--- src/rtl/elevator_pkg.sv ---
// Shared definitions for the elevator controller and its call panel:
// direction encoding, default floor count and floor index width.
package elevator_pkg;

    // Direction encoding driven by the elevator; 2'b11 is treated as idle.
    localparam logic [1:0] DIR_IDLE = 2'b00;
    localparam logic [1:0] DIR_UP   = 2'b01;
    localparam logic [1:0] DIR_DOWN = 2'b10;
    localparam logic [1:0] DIR_RSVD = 2'b11;

    localparam int DEFAULT_NUM_FLOORS = 4;

    // Floor index width; never narrower than one bit.
    function automatic int floor_w(input int num_floors);
        return (num_floors > 1) ? $clog2(num_floors) : 1;
    endfunction

endpackage

--- src/rtl/button_debouncer.sv ---
// One raw push button: 2-flop synchronizer, stable-sample debounce counter,
// debounced level and a one-cycle pulse on each accepted press.
module button_debouncer #(
    parameter int DEBOUNCE_CYCLES = 4
) (
    input  logic clk,
    input  logic rst,
    input  logic raw,
    output logic press
);

    // Count value at which the next differing sample is accepted.
    localparam logic [7:0] LAST = 8'(DEBOUNCE_CYCLES - 1);

    logic       sync1;
    logic       sync2;
    logic       level;
    logic [7:0] cnt;

    // Bring the asynchronous button into the clock domain.
    always_ff @(posedge clk or negedge rst) begin
        if (!rst) begin
            sync1 <= 1'b0;
            sync2 <= 1'b0;
        end else begin
            // NOTE: non-blocking so sync2 takes the old sync1, giving two real flops.
            sync1 <= raw;
            sync2 <= sync1;
        end
    end

    // Accept a level change only after DEBOUNCE_CYCLES consecutive differing samples.
    always_ff @(posedge clk or negedge rst) begin
        if (!rst) begin
            cnt   <= '0;
            level <= 1'b0;
            press <= 1'b0;
        end else begin
            press <= 1'b0;
            if (sync2 == level) begin
                cnt <= '0;
            end else if (cnt == LAST) begin
                cnt   <= '0;
                level <= sync2;
                press <= sync2;    // only a rising debounced level is a press
            end else begin
                cnt <= cnt + 8'd1;
            end
        end
    end

endmodule

--- src/rtl/call_panel.sv ---
// Hall and car call register: debounces every button, latches presses as
// pending calls and clears them when the elevator serves the floor.
module call_panel
    import elevator_pkg::*;
#(
    parameter  int NUM_FLOORS      = DEFAULT_NUM_FLOORS,
    parameter  int DEBOUNCE_CYCLES = 4,
    localparam int FLOOR_W         = floor_w(NUM_FLOORS)
) (
    input  logic                  clk,
    input  logic                  rst,
    input  logic [NUM_FLOORS-1:0] hall_up_btn,
    input  logic [NUM_FLOORS-1:0] hall_dn_btn,
    input  logic [NUM_FLOORS-1:0] car_btn,
    input  logic [FLOOR_W-1:0]    current_floor,
    input  logic [1:0]            direction,
    input  logic                  door_state,
    output logic [NUM_FLOORS-1:0] move_up_call,
    output logic [NUM_FLOORS-1:0] move_down_call,
    output logic [NUM_FLOORS-1:0] req_floor,
    output logic                  any_pending
);

    // No up call from the top floor, no down call from floor 0.
    localparam logic [NUM_FLOORS-1:0] UP_ALLOW = ~(NUM_FLOORS'(1) << (NUM_FLOORS - 1));
    localparam logic [NUM_FLOORS-1:0] DN_ALLOW = ~NUM_FLOORS'(1);

    logic [NUM_FLOORS-1:0] up_press;
    logic [NUM_FLOORS-1:0] dn_press;
    logic [NUM_FLOORS-1:0] car_press;
    logic [NUM_FLOORS-1:0] serve;
    logic                  up_clr_ok;
    logic                  dn_clr_ok;
    logic [NUM_FLOORS-1:0] up_next;
    logic [NUM_FLOORS-1:0] dn_next;
    logic [NUM_FLOORS-1:0] car_next;

    for (genvar g = 0; g < NUM_FLOORS; g++) begin : g_floor
        button_debouncer #(.DEBOUNCE_CYCLES(DEBOUNCE_CYCLES)) u_up (
            .clk(clk), .rst(rst), .raw(hall_up_btn[g]), .press(up_press[g])
        );
        button_debouncer #(.DEBOUNCE_CYCLES(DEBOUNCE_CYCLES)) u_dn (
            .clk(clk), .rst(rst), .raw(hall_dn_btn[g]), .press(dn_press[g])
        );
        button_debouncer #(.DEBOUNCE_CYCLES(DEBOUNCE_CYCLES)) u_car (
            .clk(clk), .rst(rst), .raw(car_btn[g]), .press(car_press[g])
        );
    end

    // Decode which floor is being served; out-of-range floors match nothing.
    always_comb begin
        // NOTE: assign a default before the loop so no bit is left unassigned (no latch).
        serve = '0;
        for (int i = 0; i < NUM_FLOORS; i++) begin
            serve[i] = door_state && (current_floor == FLOOR_W'(i));
        end
    end

    // Set pending bits on presses; a clear on the same bit wins.
    always_comb begin
        up_clr_ok = (direction == DIR_UP)   || (direction == DIR_IDLE) || (direction == DIR_RSVD);
        dn_clr_ok = (direction == DIR_DOWN) || (direction == DIR_IDLE) || (direction == DIR_RSVD);
        up_next   = (move_up_call   | (up_press & UP_ALLOW)) & ~(serve & {NUM_FLOORS{up_clr_ok}});
        dn_next   = (move_down_call | (dn_press & DN_ALLOW)) & ~(serve & {NUM_FLOORS{dn_clr_ok}});
        car_next  = (req_floor | car_press) & ~serve;
    end

    // Pending call registers.
    always_ff @(posedge clk or negedge rst) begin
        if (!rst) begin
            move_up_call   <= '0;
            move_down_call <= '0;
            req_floor      <= '0;
        end else begin
            move_up_call   <= up_next;
            move_down_call <= dn_next;
            req_floor      <= car_next;
        end
    end

    assign any_pending = |{move_up_call, move_down_call, req_floor};

endmodule
--- config.mk ---
export PLATFORM = asap7
export DESIGN_NAME = call_panel
export DESIGN_NICKNAME = d
export VERILOG_FILES = /design/src/rtl/elevator_pkg.sv /design/src/rtl/button_debouncer.sv /design/src/rtl/call_panel.sv
export SDC_FILE = /design/constraint.sdc
export NUM_CORES = 1
export LEC_CHECK = 0
export BUFFER_PORTS_ARGS = -buffer_cell BUFx2_ASAP7_75t_R
export CORE_MARGIN = 0.75
export CORE_UTILIZATION = 60
export CORNER = TC
export CTS_BUF_LIST = BUFx8_ASAP7_75t_R
export DETAILED_ROUTE_END_ITERATION = 7
export PLACE_DENSITY = 0.8
export SYNTH_ARGS = -nofsm -noshare
export SYNTH_HDL_FRONTEND = slang
export SYNTH_SLANG_ARGS = --single-unit
--- constraint.sdc ---
# times in ps, capacitances in fF
create_clock -name clk -period 620 [get_ports clk]
set_input_delay 93 -clock clk [delete_from_list [all_inputs] [get_ports clk]]
set_output_delay 93 -clock clk [all_outputs]
set_load 1 [all_outputs]
==> qor.csv, run 1 <==
metric,value,unit
status,finished clean,
total CTS buffers,17,
main combinational cell family by area after synthesis,simple AND/OR/NAND/NOR gates,
r2r startpoint,g_floor[2].u_up.cnt[0],
Simple-Gate Fraction of Synth Area,0.236,
CTS Buffer Depth,2,
syn_area_per_cell,0.178,um^2
worst skew pair latency,62,ps
pin count of the biggest net entering global routing,92,
ranking of synthesized cells by area,"DFFASRHQNx1 58%, XOR2x2 5.2%, OAI21x1 4.4%, AND2x2 3.9%, AND4x1 3.6%",
drt first pass iters,4,
placed cells,720,
number of cells on the critical path,4,
Initial Util,0.605,
Gate power share,0.258,
CP Buf/Inv Count,2,
CTS hold repair buffers,0,
drt wl/cell,1.68,um
Syn Inst Count,482,
kind of critical path,register to output pin,
Nets,670,
"setup slack, reg-to-reg",392,ps
proportion of layout cells with a drive suffix above 1,0.209,
vias in the first global route,4906,
R2R Path End,g_floor[2].u_up.cnt[5],
Pwr per Cell Area,7040,nW/um^2
XOR/XNOR Fraction of Synth Area,0.0524,
detailed router's first-iteration violation count,174,
Yosys top cell area share,0.584,
Leak,62.1,nW
Reg2Reg Depth,3,
post-synth cell types,21,
Synth Cell Area,85.7,um^2
H-tree depth,4,
Clock transition at path regs,15,ps
Period minus WS final,328,ps
Finished Core Util,0.699,
Die H,13.5,um
gr ovfl total,0,
# rows,44,
"Cell Count, Final, Fillers Out",752,
vias per cell,6.90,
Reg area,50.0,um^2
max cap viols,0,
Inserted Diodes,0,
Multi-input gate area,32.6,um^2
IO buf count,29,
CP endpoint,any_pending,
Net Sw Frac,0.356,
"area leader, netlist",DFFASRHQNx1,
die width,13.5,um
CP peak stage delay,63,ps
asr flop ratio synth,1.00,
ys flop type,DFFASRHQNx1,
Worst Skew,3.63,ps
setup TNS after final layout,0,ps
fin crit share,0.528,
DR vias,5187,
Fillers,676,
All-Layer GR Usage,0.0926,
fmax,3050,MHz
maximum VDD drop,2.20,mV
crit path launch type,register,
sequential share of power,0.441,
clock share of power,0.301,
core area,142,um^2
die area,181,um^2
drt drc,0,
post-synthesis adder-cell area fraction,0,
P&R area growth vs syn,15.5,%
Critical Path AT,235,ps
Ports,32,
CTS sink cnt,132,
gp weighted congestion,0.550,
final WL,1270,um
RSZ-0062 raised after global routing,no,
kind of end point of the critical path,output pin,
Slew @ Worst Pin,319,ps
Final ANT Viol Nets,0,
Int Pwr,449,uW
TritonCTS clock tree,done,
compound-gate portion of the synthesized area,0.0918,
detailed placer's ending HPWL,901,um
Worst Path Required,527,ps
Post-synth top cells,"132 x DFFASRHQNx1, 38 x AND2x2, 35 x INVx1, 34 x AND3x1, 32 x OAI21x1",
slew margin rel.,0.00418,
Yosys reg bits,132,
Worst Path Max Fanout,2,
Final Hold Fails,0,
worst min path class,input pin to register,
critical path's top delay family,simple AND/OR/NAND/NOR gates,
# resized after CTS,0,
final-report max-slew violation count,0,
most frequent cell after synthesis,DFFASRHQNx1,
CTS root buf,BUFx8,
Ys Warns,1,
NetSw,248,uW
"Slowest-stage cell, CP",DFFASRHQNx1,
final setup fails,0,
CP startpoint,move_up_call[0],
CP cell instances,INVx1 > OR4x1 > OR3x1 > BUFx2,
post-CTS setup buffers,0,
first-pass GRT wire length,2180,um
"Seq/Total Area, Yosys",0.584,
-- stage by stage --
stage / area, um^2 / total power, mW / worst slack (ps) / hold WS [ps]
after floorplan: 91.5 / 0.475 / 385 / 46.6
after global placement: 94.7 / 0.485 / 339 / 47.3
after detailed placement: 94.7 / 0.491 / 343 / 47.5
after CTS: 99.1 / 0.700 / 288 / 30.2
after global routing: 99.1 / 0.722 / 280 / 27.3
final: 99.1 / 0.698 / 292 / 32.0
-- cell usage in the layout, fill, tap and decap left out, drive strengths merged, types with 28 or more instances in the layout --
cell and instances:
AND2 38, XOR2 28, OR3 31, OAI21 32, BUF 49, TIEHI 132
AND4 30, AND3 34, INV 48, DFFASRHQN 132
-- cell type report --
class	count	area share
flip-flops and latches	132	0.505
multi-input cells	303	0.329
tie cells	132	0.0583
clock buffers	19	0.0336
well taps	88	0.0259
repair buffers	30	0.0225
inverters	35	0.0155
clock inverters	13	0.0102
-- kinds of logic (layout without fill, tap and decap cells) --
| group | count (synthesis) | after routing |
|---|---|---|
| simple gates | 209 | 209 |
| flops | 132 | 132 |
| compound gates | 66 | 66 |
| buf+inv | 46 | 97 |
| xor+xnor | 28 | 28 |
| other cells | 1 | 132 |
-- worst min-delay path by stage --
stage,from,to,cells past startpoint
finish,hall_up_btn[2],g_floor[2].u_up.sync1,1
global route,hall_dn_btn[3],g_floor[3].u_dn.sync1,1
global placement,g_floor[0].u_car.sync1,g_floor[0].u_car.sync2,1
detailed placement,g_floor[1].u_dn.sync1,g_floor[1].u_dn.sync2,1
CTS,hall_up_btn[2],g_floor[2].u_up.sync1,1
floorplan,g_floor[0].u_car.sync1,g_floor[0].u_car.sync2,1
-- registers in the layout, indices dropped and copies added, names as in the netlist --
name and count:
g_floor.u_car.sync1 4, g_floor.u_car.press 4, g_floor.u_up.sync2 3, g_floor.u_up.cnt 24, g_floor.u_dn.sync2 3, g_floor.u_dn.cnt 24, g_floor.u_car.level 4, move_up_call 4
g_floor.u_up.press 3, g_floor.u_dn.level 3, g_floor.u_car.cnt 32, g_floor.u_up.level 3, g_floor.u_dn.press 3, g_floor.u_up.sync1 3, g_floor.u_car.sync2 4, req_floor 4
move_down_call 4, g_floor.u_dn.sync1 3
-- power by group through the flow --
| stage | combinational [mW] | sequential, mW | clock, mW |
|---|---|---|---|
| 3_5_place_dp | 0.180 | 0.311 | 0 |
| 6_report | 0.180 | 0.308 | 0.210 |
| 3_3_place_gp | 0.176 | 0.309 | 0 |
| 5_1_grt | 0.190 | 0.312 | 0.220 |
| 2_1_floorplan | 0.187 | 0.288 | 0 |
| 4_1_cts | 0.180 | 0.307 | 0.212 |
-- routing by layer --
layer | global-route usage | wire (um)
M6 | 0 | 0
M7 | 0 | 0
M3 | 0.197 | 705
M2 | 0.203 | 443
M4 | 0.0270 | 90
M5 | 0.0280 | 27
Power figures use the tool's default switching activity.
==> run 2, diff against run 1 <==
==> constraint.sdc (replaced) <==
# times in ps, capacitances in fF
create_clock -name clk -period 320 [get_ports clk]
set_input_delay 48 -clock clk [delete_from_list [all_inputs] [get_ports clk]]
set_output_delay 48 -clock clk [all_outputs]
set_load 1 [all_outputs]
==> qor.csv, run 2 (synthesis gave the netlist of run 1 again) <==
metric,value,unit,change
status,finished clean,,unchanged
fin crit share,0.890,,
drt drc,0,,unchanged
Leak,62.8,nW,was 62.1 nW
die area,181,um^2,unchanged
Fillers,714,,was 676
clock share of power,0.294,,was 0.301
worst skew pair latency,63,ps,was 62 ps
detailed router's first-iteration violation count,170,,was 174
Worst Path Required,272,ps,was 527 ps
number of cells on the critical path,4,,unchanged
vias per cell,7.01,,was 6.90
r2r startpoint,g_floor[0].u_car.cnt[0],,was g_floor[2].u_up.cnt[0]
critical path's top delay family,simple AND/OR/NAND/NOR gates,,unchanged
Critical Path AT,237,ps,was 235 ps
Final Hold Fails,0,,unchanged
DR vias,5325,,was 5187
drt wl/cell,1.71,um,was 1.68 um
placed cells,721,,was 720
routing usage on M4,0.0301,,was 0.0270
kind of end point of the critical path,output pin,,unchanged
total CTS buffers,17,,unchanged
final WL,1300,um,was 1270 um
Slew @ Worst Pin,131,ps,was 319 ps
Worst Skew,4.48,ps,was 3.63 ps
GR Util M2,0.212,,was 0.203
TritonCTS clock tree,done,,unchanged
die width,13.5,um,unchanged
CP endpoint,any_pending,,unchanged
sequential share of power,0.443,,was 0.441
setup TNS after final layout,0,ps,unchanged
CTS Buffer Depth,2,,unchanged
worst hold slack,2.46,ps,was 32.0 ps
maximum VDD drop,4.35,mV,was 2.20 mV
drt first pass iters,3,,was 4
Net Sw Frac,0.343,,was 0.356
Final ANT Viol Nets,0,,unchanged
Biggest register,g_floor.u_car.cnt,,unchanged
post-CTS setup buffers,0,,unchanged
# rows,44,,unchanged
crit path launch type,register,,unchanged
slew margin rel.,0.592,,was 0.00418
NetSw,461,uW,was 248 uW
# resized after CTS,0,,unchanged
Int Pwr,882,uW,was 449 uW
RSZ-0062 raised after global routing,no,,unchanged
first-pass GRT wire length,2270,um,was 2180 um
H-tree depth,4,,unchanged
vias in the first global route,5001,,was 4906
CP startpoint,req_floor[3],,was move_up_call[0]
gp weighted congestion,0.530,,was 0.550
CP cell instances,INVx1 > OR4x1 > OR3x1 > BUFx2,,unchanged
gr ovfl total,0,,unchanged
pin count of the biggest net entering global routing,56,,was 92
All-Layer GR Usage,0.0966,,was 0.0926
max cap viols,0,,unchanged
CTS root buf,BUFx8,,unchanged
Finished Core Util,0.704,,was 0.699
IO buf count,29,,unchanged
CP Buf/Inv Count,2,,unchanged
kind of critical path,register to output pin,,unchanged
Clock transition at path regs,16,ps,was 15 ps
max reg flops,32,,unchanged
Inserted Diodes,0,,unchanged
Post-DP Area,94.9,um^2,was 94.7 um^2
most frequent cells in the layout,"132 x DFFASRHQNx1, 132 x TIEHIx1, 38 x AND2x2, 38 x BUFx2, 37 x INVx1",,"was 132 x DFFASRHQNx1, 132 x TIEHIx1, 38 x AND2x2"
Period minus WS final,285,ps,
fmax,3510,MHz,
worst min path class,input pin to register,,unchanged
proportion of layout cells with a drive suffix above 1,0.216,,was 0.209
P&R area growth vs syn,16.4,%,was 15.5%
M3 Track Usage GR,0.204,,was 0.197
Finished Cell Area,99.8,um^2,was 99.1 um^2
layer with the highest usage,M2,,unchanged
Die H,13.5,um,unchanged
R2R Path End,g_floor[0].u_car.cnt[5],,was g_floor[2].u_up.cnt[5]
largest registers,"g_floor.u_car.cnt (32), g_floor.u_up.cnt (24), g_floor.u_dn.cnt (24)",,unchanged
CTS hold repair buffers,10,,was 0
Nets,681,,was 670
Initial Util,0.605,,unchanged
core area,142,um^2,unchanged
Gate power share,0.263,,was 0.258
detailed placer's ending HPWL,926,um,was 901 um
Worst Path Max Fanout,2,,unchanged
"setup slack, reg-to-reg",91,ps,was 392 ps
final-report max-slew violation count,0,,unchanged
final setup fails,0,,unchanged
Pwr per Cell Area,13500,nW/um^2,was 7040 nW/um^2
Reg2Reg Depth,3,,unchanged
Ports,32,,unchanged
"Cell Count, Final, Fillers Out",760,,was 752
CTS sink cnt,132,,unchanged
CP peak stage delay,63,ps,about the same
"Slowest-stage cell, CP",DFFASRHQNx1,,unchanged
==> run 2: routing by layer <==
metal  up-vias  wire [um]  share of wire
M4          35        104          0.080
M5           0         27          0.021
M6           0          0              0
M1        1940          -              -
M7           -          0              0
M2        3074        454           0.35
M3         276        716           0.55
==> run 2: final cells by class <==
type                       instances  area [um^2]  area share
clock buffer                      21         3.67      0.0368
clock inverter                     8        0.437     0.00438
inverter                          35         1.53      0.0153
multi-input combinational        303         32.6       0.327
sequential                       132         50.0       0.501
tap                               88         2.57      0.0257
tie                              132         5.77      0.0579
timing repair buffer              41         3.16      0.0317
==> run 2: through the flow <==
step                      total power, mW  setup WS, ps
final                                1.34          35.3
after global routing                 1.39          25.9
after CTS                            1.35          33.2
after detailed placement            0.953          97.9
after global placement              0.940          99.7
after floorplan                     0.920           109
==> run 2: worst register-to-register path, delay by kind of cell (launching register included) <==
kind             cells  stage delay [ps]
AND/OR/NAND/NOR      2               87
flip-flops           1               84
XOR/XNOR             1               40
==> run 2: worst min-delay path by stage <==
stage	slack, ps	from	cells after the start	to
finish	2	hall_dn_btn[2]	2	g_floor[2].u_dn.sync1
global route	0.01	car_btn[3]	2	g_floor[3].u_car.sync1
CTS	2	car_btn[3]	2	g_floor[3].u_car.sync1
detailed placement	47	g_floor[0].u_up.sync1	1	g_floor[0].u_up.sync2
global placement	47	g_floor[0].u_up.sync1	1	g_floor[0].u_up.sync2
floorplan	27	rst	0	g_floor[0].u_car.cnt[0]
==> run 2: power by group through the flow <==
| stage | sequential, mW | clock, mW | combinational, mW |
|---|---|---|---|
| floorplan | 0.557 | 0 | 0.363 |
| detailed placement | 0.602 | 0 | 0.351 |
| global route | 0.605 | 0.413 | 0.373 |
| CTS | 0.594 | 0.399 | 0.354 |
| finish | 0.595 | 0.395 | 0.353 |
| global placement | 0.599 | 0 | 0.341 |
==> run 3, diff against run 2 <==
--- a/config.mk
+++ b/config.mk
@@ -11,6 +11,7 @@
 export CORNER = TC
 export CTS_BUF_LIST = BUFx8_ASAP7_75t_R
 export DETAILED_ROUTE_END_ITERATION = 7
+export GPL_TIMING_DRIVEN = 0
 export PLACE_DENSITY = 0.8
 export SYNTH_ARGS = -nofsm -noshare
 export SYNTH_HDL_FRONTEND = slang
==> constraint.sdc (replaced) <==
# times in ps, capacitances in fF
create_clock -name clk -period 320 [get_ports clk]
set_input_delay 32 -clock clk [delete_from_list [all_inputs] [get_ports clk]]
set_output_delay 32 -clock clk [all_outputs]
set_load 1 [all_outputs]
==> qor.csv, run 3 (synthesis gave the netlist of run 1 again) <==
metric,value,unit,change
dpl ws,99.6,ps,was 97.9 ps
Final ANT Viol Nets,0,,unchanged
"Slowest-stage cell, CP",DFFASRHQNx1,,unchanged
r2r startpoint,g_floor[2].u_car.cnt[1],,was g_floor[0].u_car.cnt[0]
Worst Path Max Fanout,2,,unchanged
P&R area growth vs syn,20.9,%,was 16.4%
status,finished clean,,unchanged
# resized after CTS,0,,unchanged
core area,142,um^2,unchanged
M2 wire length,478,um,was 454 um
total CTS buffers,17,,unchanged
CP peak stage delay,64,ps,was 63 ps
M4 Wirelength,93,um,was 104 um
vias in the first global route,5039,,was 5001
RSZ-0062 raised after global routing,no,,unchanged
H-tree depth,4,,unchanged
pin count of the biggest net entering global routing,63,,was 56
drt drc,0,,unchanged
Multi-input gate area,32.6,um^2,unchanged
routed length on M3,697,um,was 716 um
kind of critical path,register to output pin,,unchanged
drt wl/cell,1.65,um,was 1.71 um
final-report max-slew violation count,0,,unchanged
proportion of layout cells with a drive suffix above 1,0.244,,was 0.216
Worst Path Required,288,ps,was 272 ps
worst skew pair latency,63,ps,about the same
CP startpoint,req_floor[3],,unchanged
Biggest register,g_floor.u_car.cnt,,unchanged
fmax,3650,MHz,was 3510 MHz
"setup slack, reg-to-reg",93,ps,was 91 ps
CTS sink cnt,132,,unchanged
Worst Skew,4.63,ps,was 4.48 ps
detailed placer's ending HPWL,930,um,was 926 um
detailed router's first-iteration violation count,133,,was 170
IO buf count,29,,unchanged
kind of end point of the critical path,output pin,,unchanged
Die H,13.5,um,unchanged
DR vias,5371,,was 5325
largest registers,"g_floor.u_car.cnt (32), g_floor.u_up.cnt (24), g_floor.u_dn.cnt (24)",,unchanged
Initial Util,0.605,,unchanged
CP cell instances,INVx1 > OR4x1 > OR3x1 > BUFx2,,unchanged
CP endpoint,any_pending,,unchanged
worst min path class,input pin to register,,unchanged
Reg2Reg Depth,3,,unchanged
All-Layer GR Usage,0.0952,,was 0.0966
worst hold slack,4.53,ps,was 2.46 ps
vias per cell,6.82,,was 7.01
Inserted Diodes,0,,unchanged
Reg area,50.0,um^2,unchanged
Finished Cell Area,104,um^2,was 99.8 um^2
Pwr per Cell Area,13900,nW/um^2,was 13500 nW/um^2
slew margin rel.,0.687,,was 0.592
most frequent cells in the layout,"132 x DFFASRHQNx1, 132 x TIEHIx1, 53 x BUFx2",,"was 132 x DFFASRHQNx1, 132 x TIEHIx1, 38 x AND2x2, 38 x BUFx2, 37 x INVx1"
final WL,1300,um,about the same
Fillers,709,,was 714
drt first pass iters,3,,unchanged
maximum VDD drop,4.37,mV,was 4.35 mV
Critical Path AT,242,ps,was 237 ps
max cap viols,0,,unchanged
Clock transition at path regs,15,ps,was 16 ps
Final Hold Fails,0,,unchanged
crit path launch type,register,,unchanged
final setup fails,0,,unchanged
CTS root buf,BUFx8,,unchanged
die area,181,um^2,unchanged
TritonCTS clock tree,done,,unchanged
PnR worst setup slack,46.4,ps,was 35.3 ps
max reg flops,32,,unchanged
Post-DP Area,97.1,um^2,was 94.9 um^2
setup TNS after final layout,0,ps,unchanged
gr ovfl total,0,,unchanged
CTS Buffer Depth,2,,unchanged
gp weighted congestion,0.539,,was 0.530
Nets,706,,was 681
Period minus WS final,274,ps,was 285 ps
R2R Path End,g_floor[2].u_car.cnt[5],,was g_floor[0].u_car.cnt[5]
Leak,68.3,nW,was 62.8 nW
Slew @ Worst Pin,100,ps,was 131 ps
die width,13.5,um,unchanged
# rows,44,,unchanged
Ports,32,,unchanged
first-pass GRT wire length,2220,um,was 2270 um
fin crit share,0.855,,was 0.890
[run 3: changes by cell type in the layout (fill, tap and decap cells not counted), sizes merged]
| cell | before | now |
|---|---|---|
| INV | 43 | 41 |
| BUF | 62 | 92 |
[run 3: routing by layer]
metal | share of wire | global-route usage
M2 | 0.37 | 0.215
M3 | 0.54 | 0.193
M4 | 0.072 | 0.0330
M5 | 0.021 | 0.0285
M6 | 0 | 0
M7 | 0 | 0
[run 3: cell type report]
class	instances	area share
Clock buffer	26	0.0439
Timing Repair Buffer	55	0.0460
Buffer	11	0.0148
Sequential cell	132	0.483
Tap cell	88	0.0248
Tie cell	132	0.0557
Inverter	35	0.0148
Multi-Input combinational cell	303	0.315
Clock inverter	6	0.00281
[run 3: worst max-delay path, delay by kind of cell (launching register included)]
family / cells / cell delay (ps)
simple gates: 2 / 77
flops: 1 / 64
buf+inv: 2 / 37
[run 3: report_power, final]
| part | internal (mW) | switching [mW] | total [mW] |
|---|---|---|---|
| clock network | 0.276 | 0.170 | 0.446 |
| registers | 0.470 | 0.0909 | 0.561 |
| logic | 0.228 | 0.210 | 0.438 |
| total | 0.974 | 0.471 | 1.45 |
[run 3: worst min-delay path by stage]
stage          slack [ps]                      end            from  depth (start not counted)
3_3_place_gp           37   g_floor[0].u_car.sync1      car_btn[0]                          1
6_report                5   g_floor[3].u_car.sync1      car_btn[3]                          3
4_1_cts                 2    g_floor[3].u_dn.sync1  hall_dn_btn[3]                          3
2_1_floorplan          11  g_floor[0].u_car.cnt[0]             rst                          0
3_5_place_dp           37    g_floor[3].u_dn.sync1  hall_dn_btn[3]                          1
5_1_grt               0.1   g_floor[1].u_car.sync1      car_btn[1]                          3
[run 3: timing repair]
item,4_1_cts,5_1_grt
hold endpoints to repair,31,2
setup buffers,0,0
endpoints found under the setup margin,0,0
hold buffers,22,2
[run 3: metrics by stage]
stage | instances | power (mW) | util
after floorplan | 613 | 0.920 | -
after global placement | 730 | 0.986 | 0.678
after detailed placement | 732 | 1.00 | 0.685
after CTS | 786 | 1.45 | 0.730
after global routing | 788 | 1.50 | 0.731
final | 788 | 1.45 | 0.731
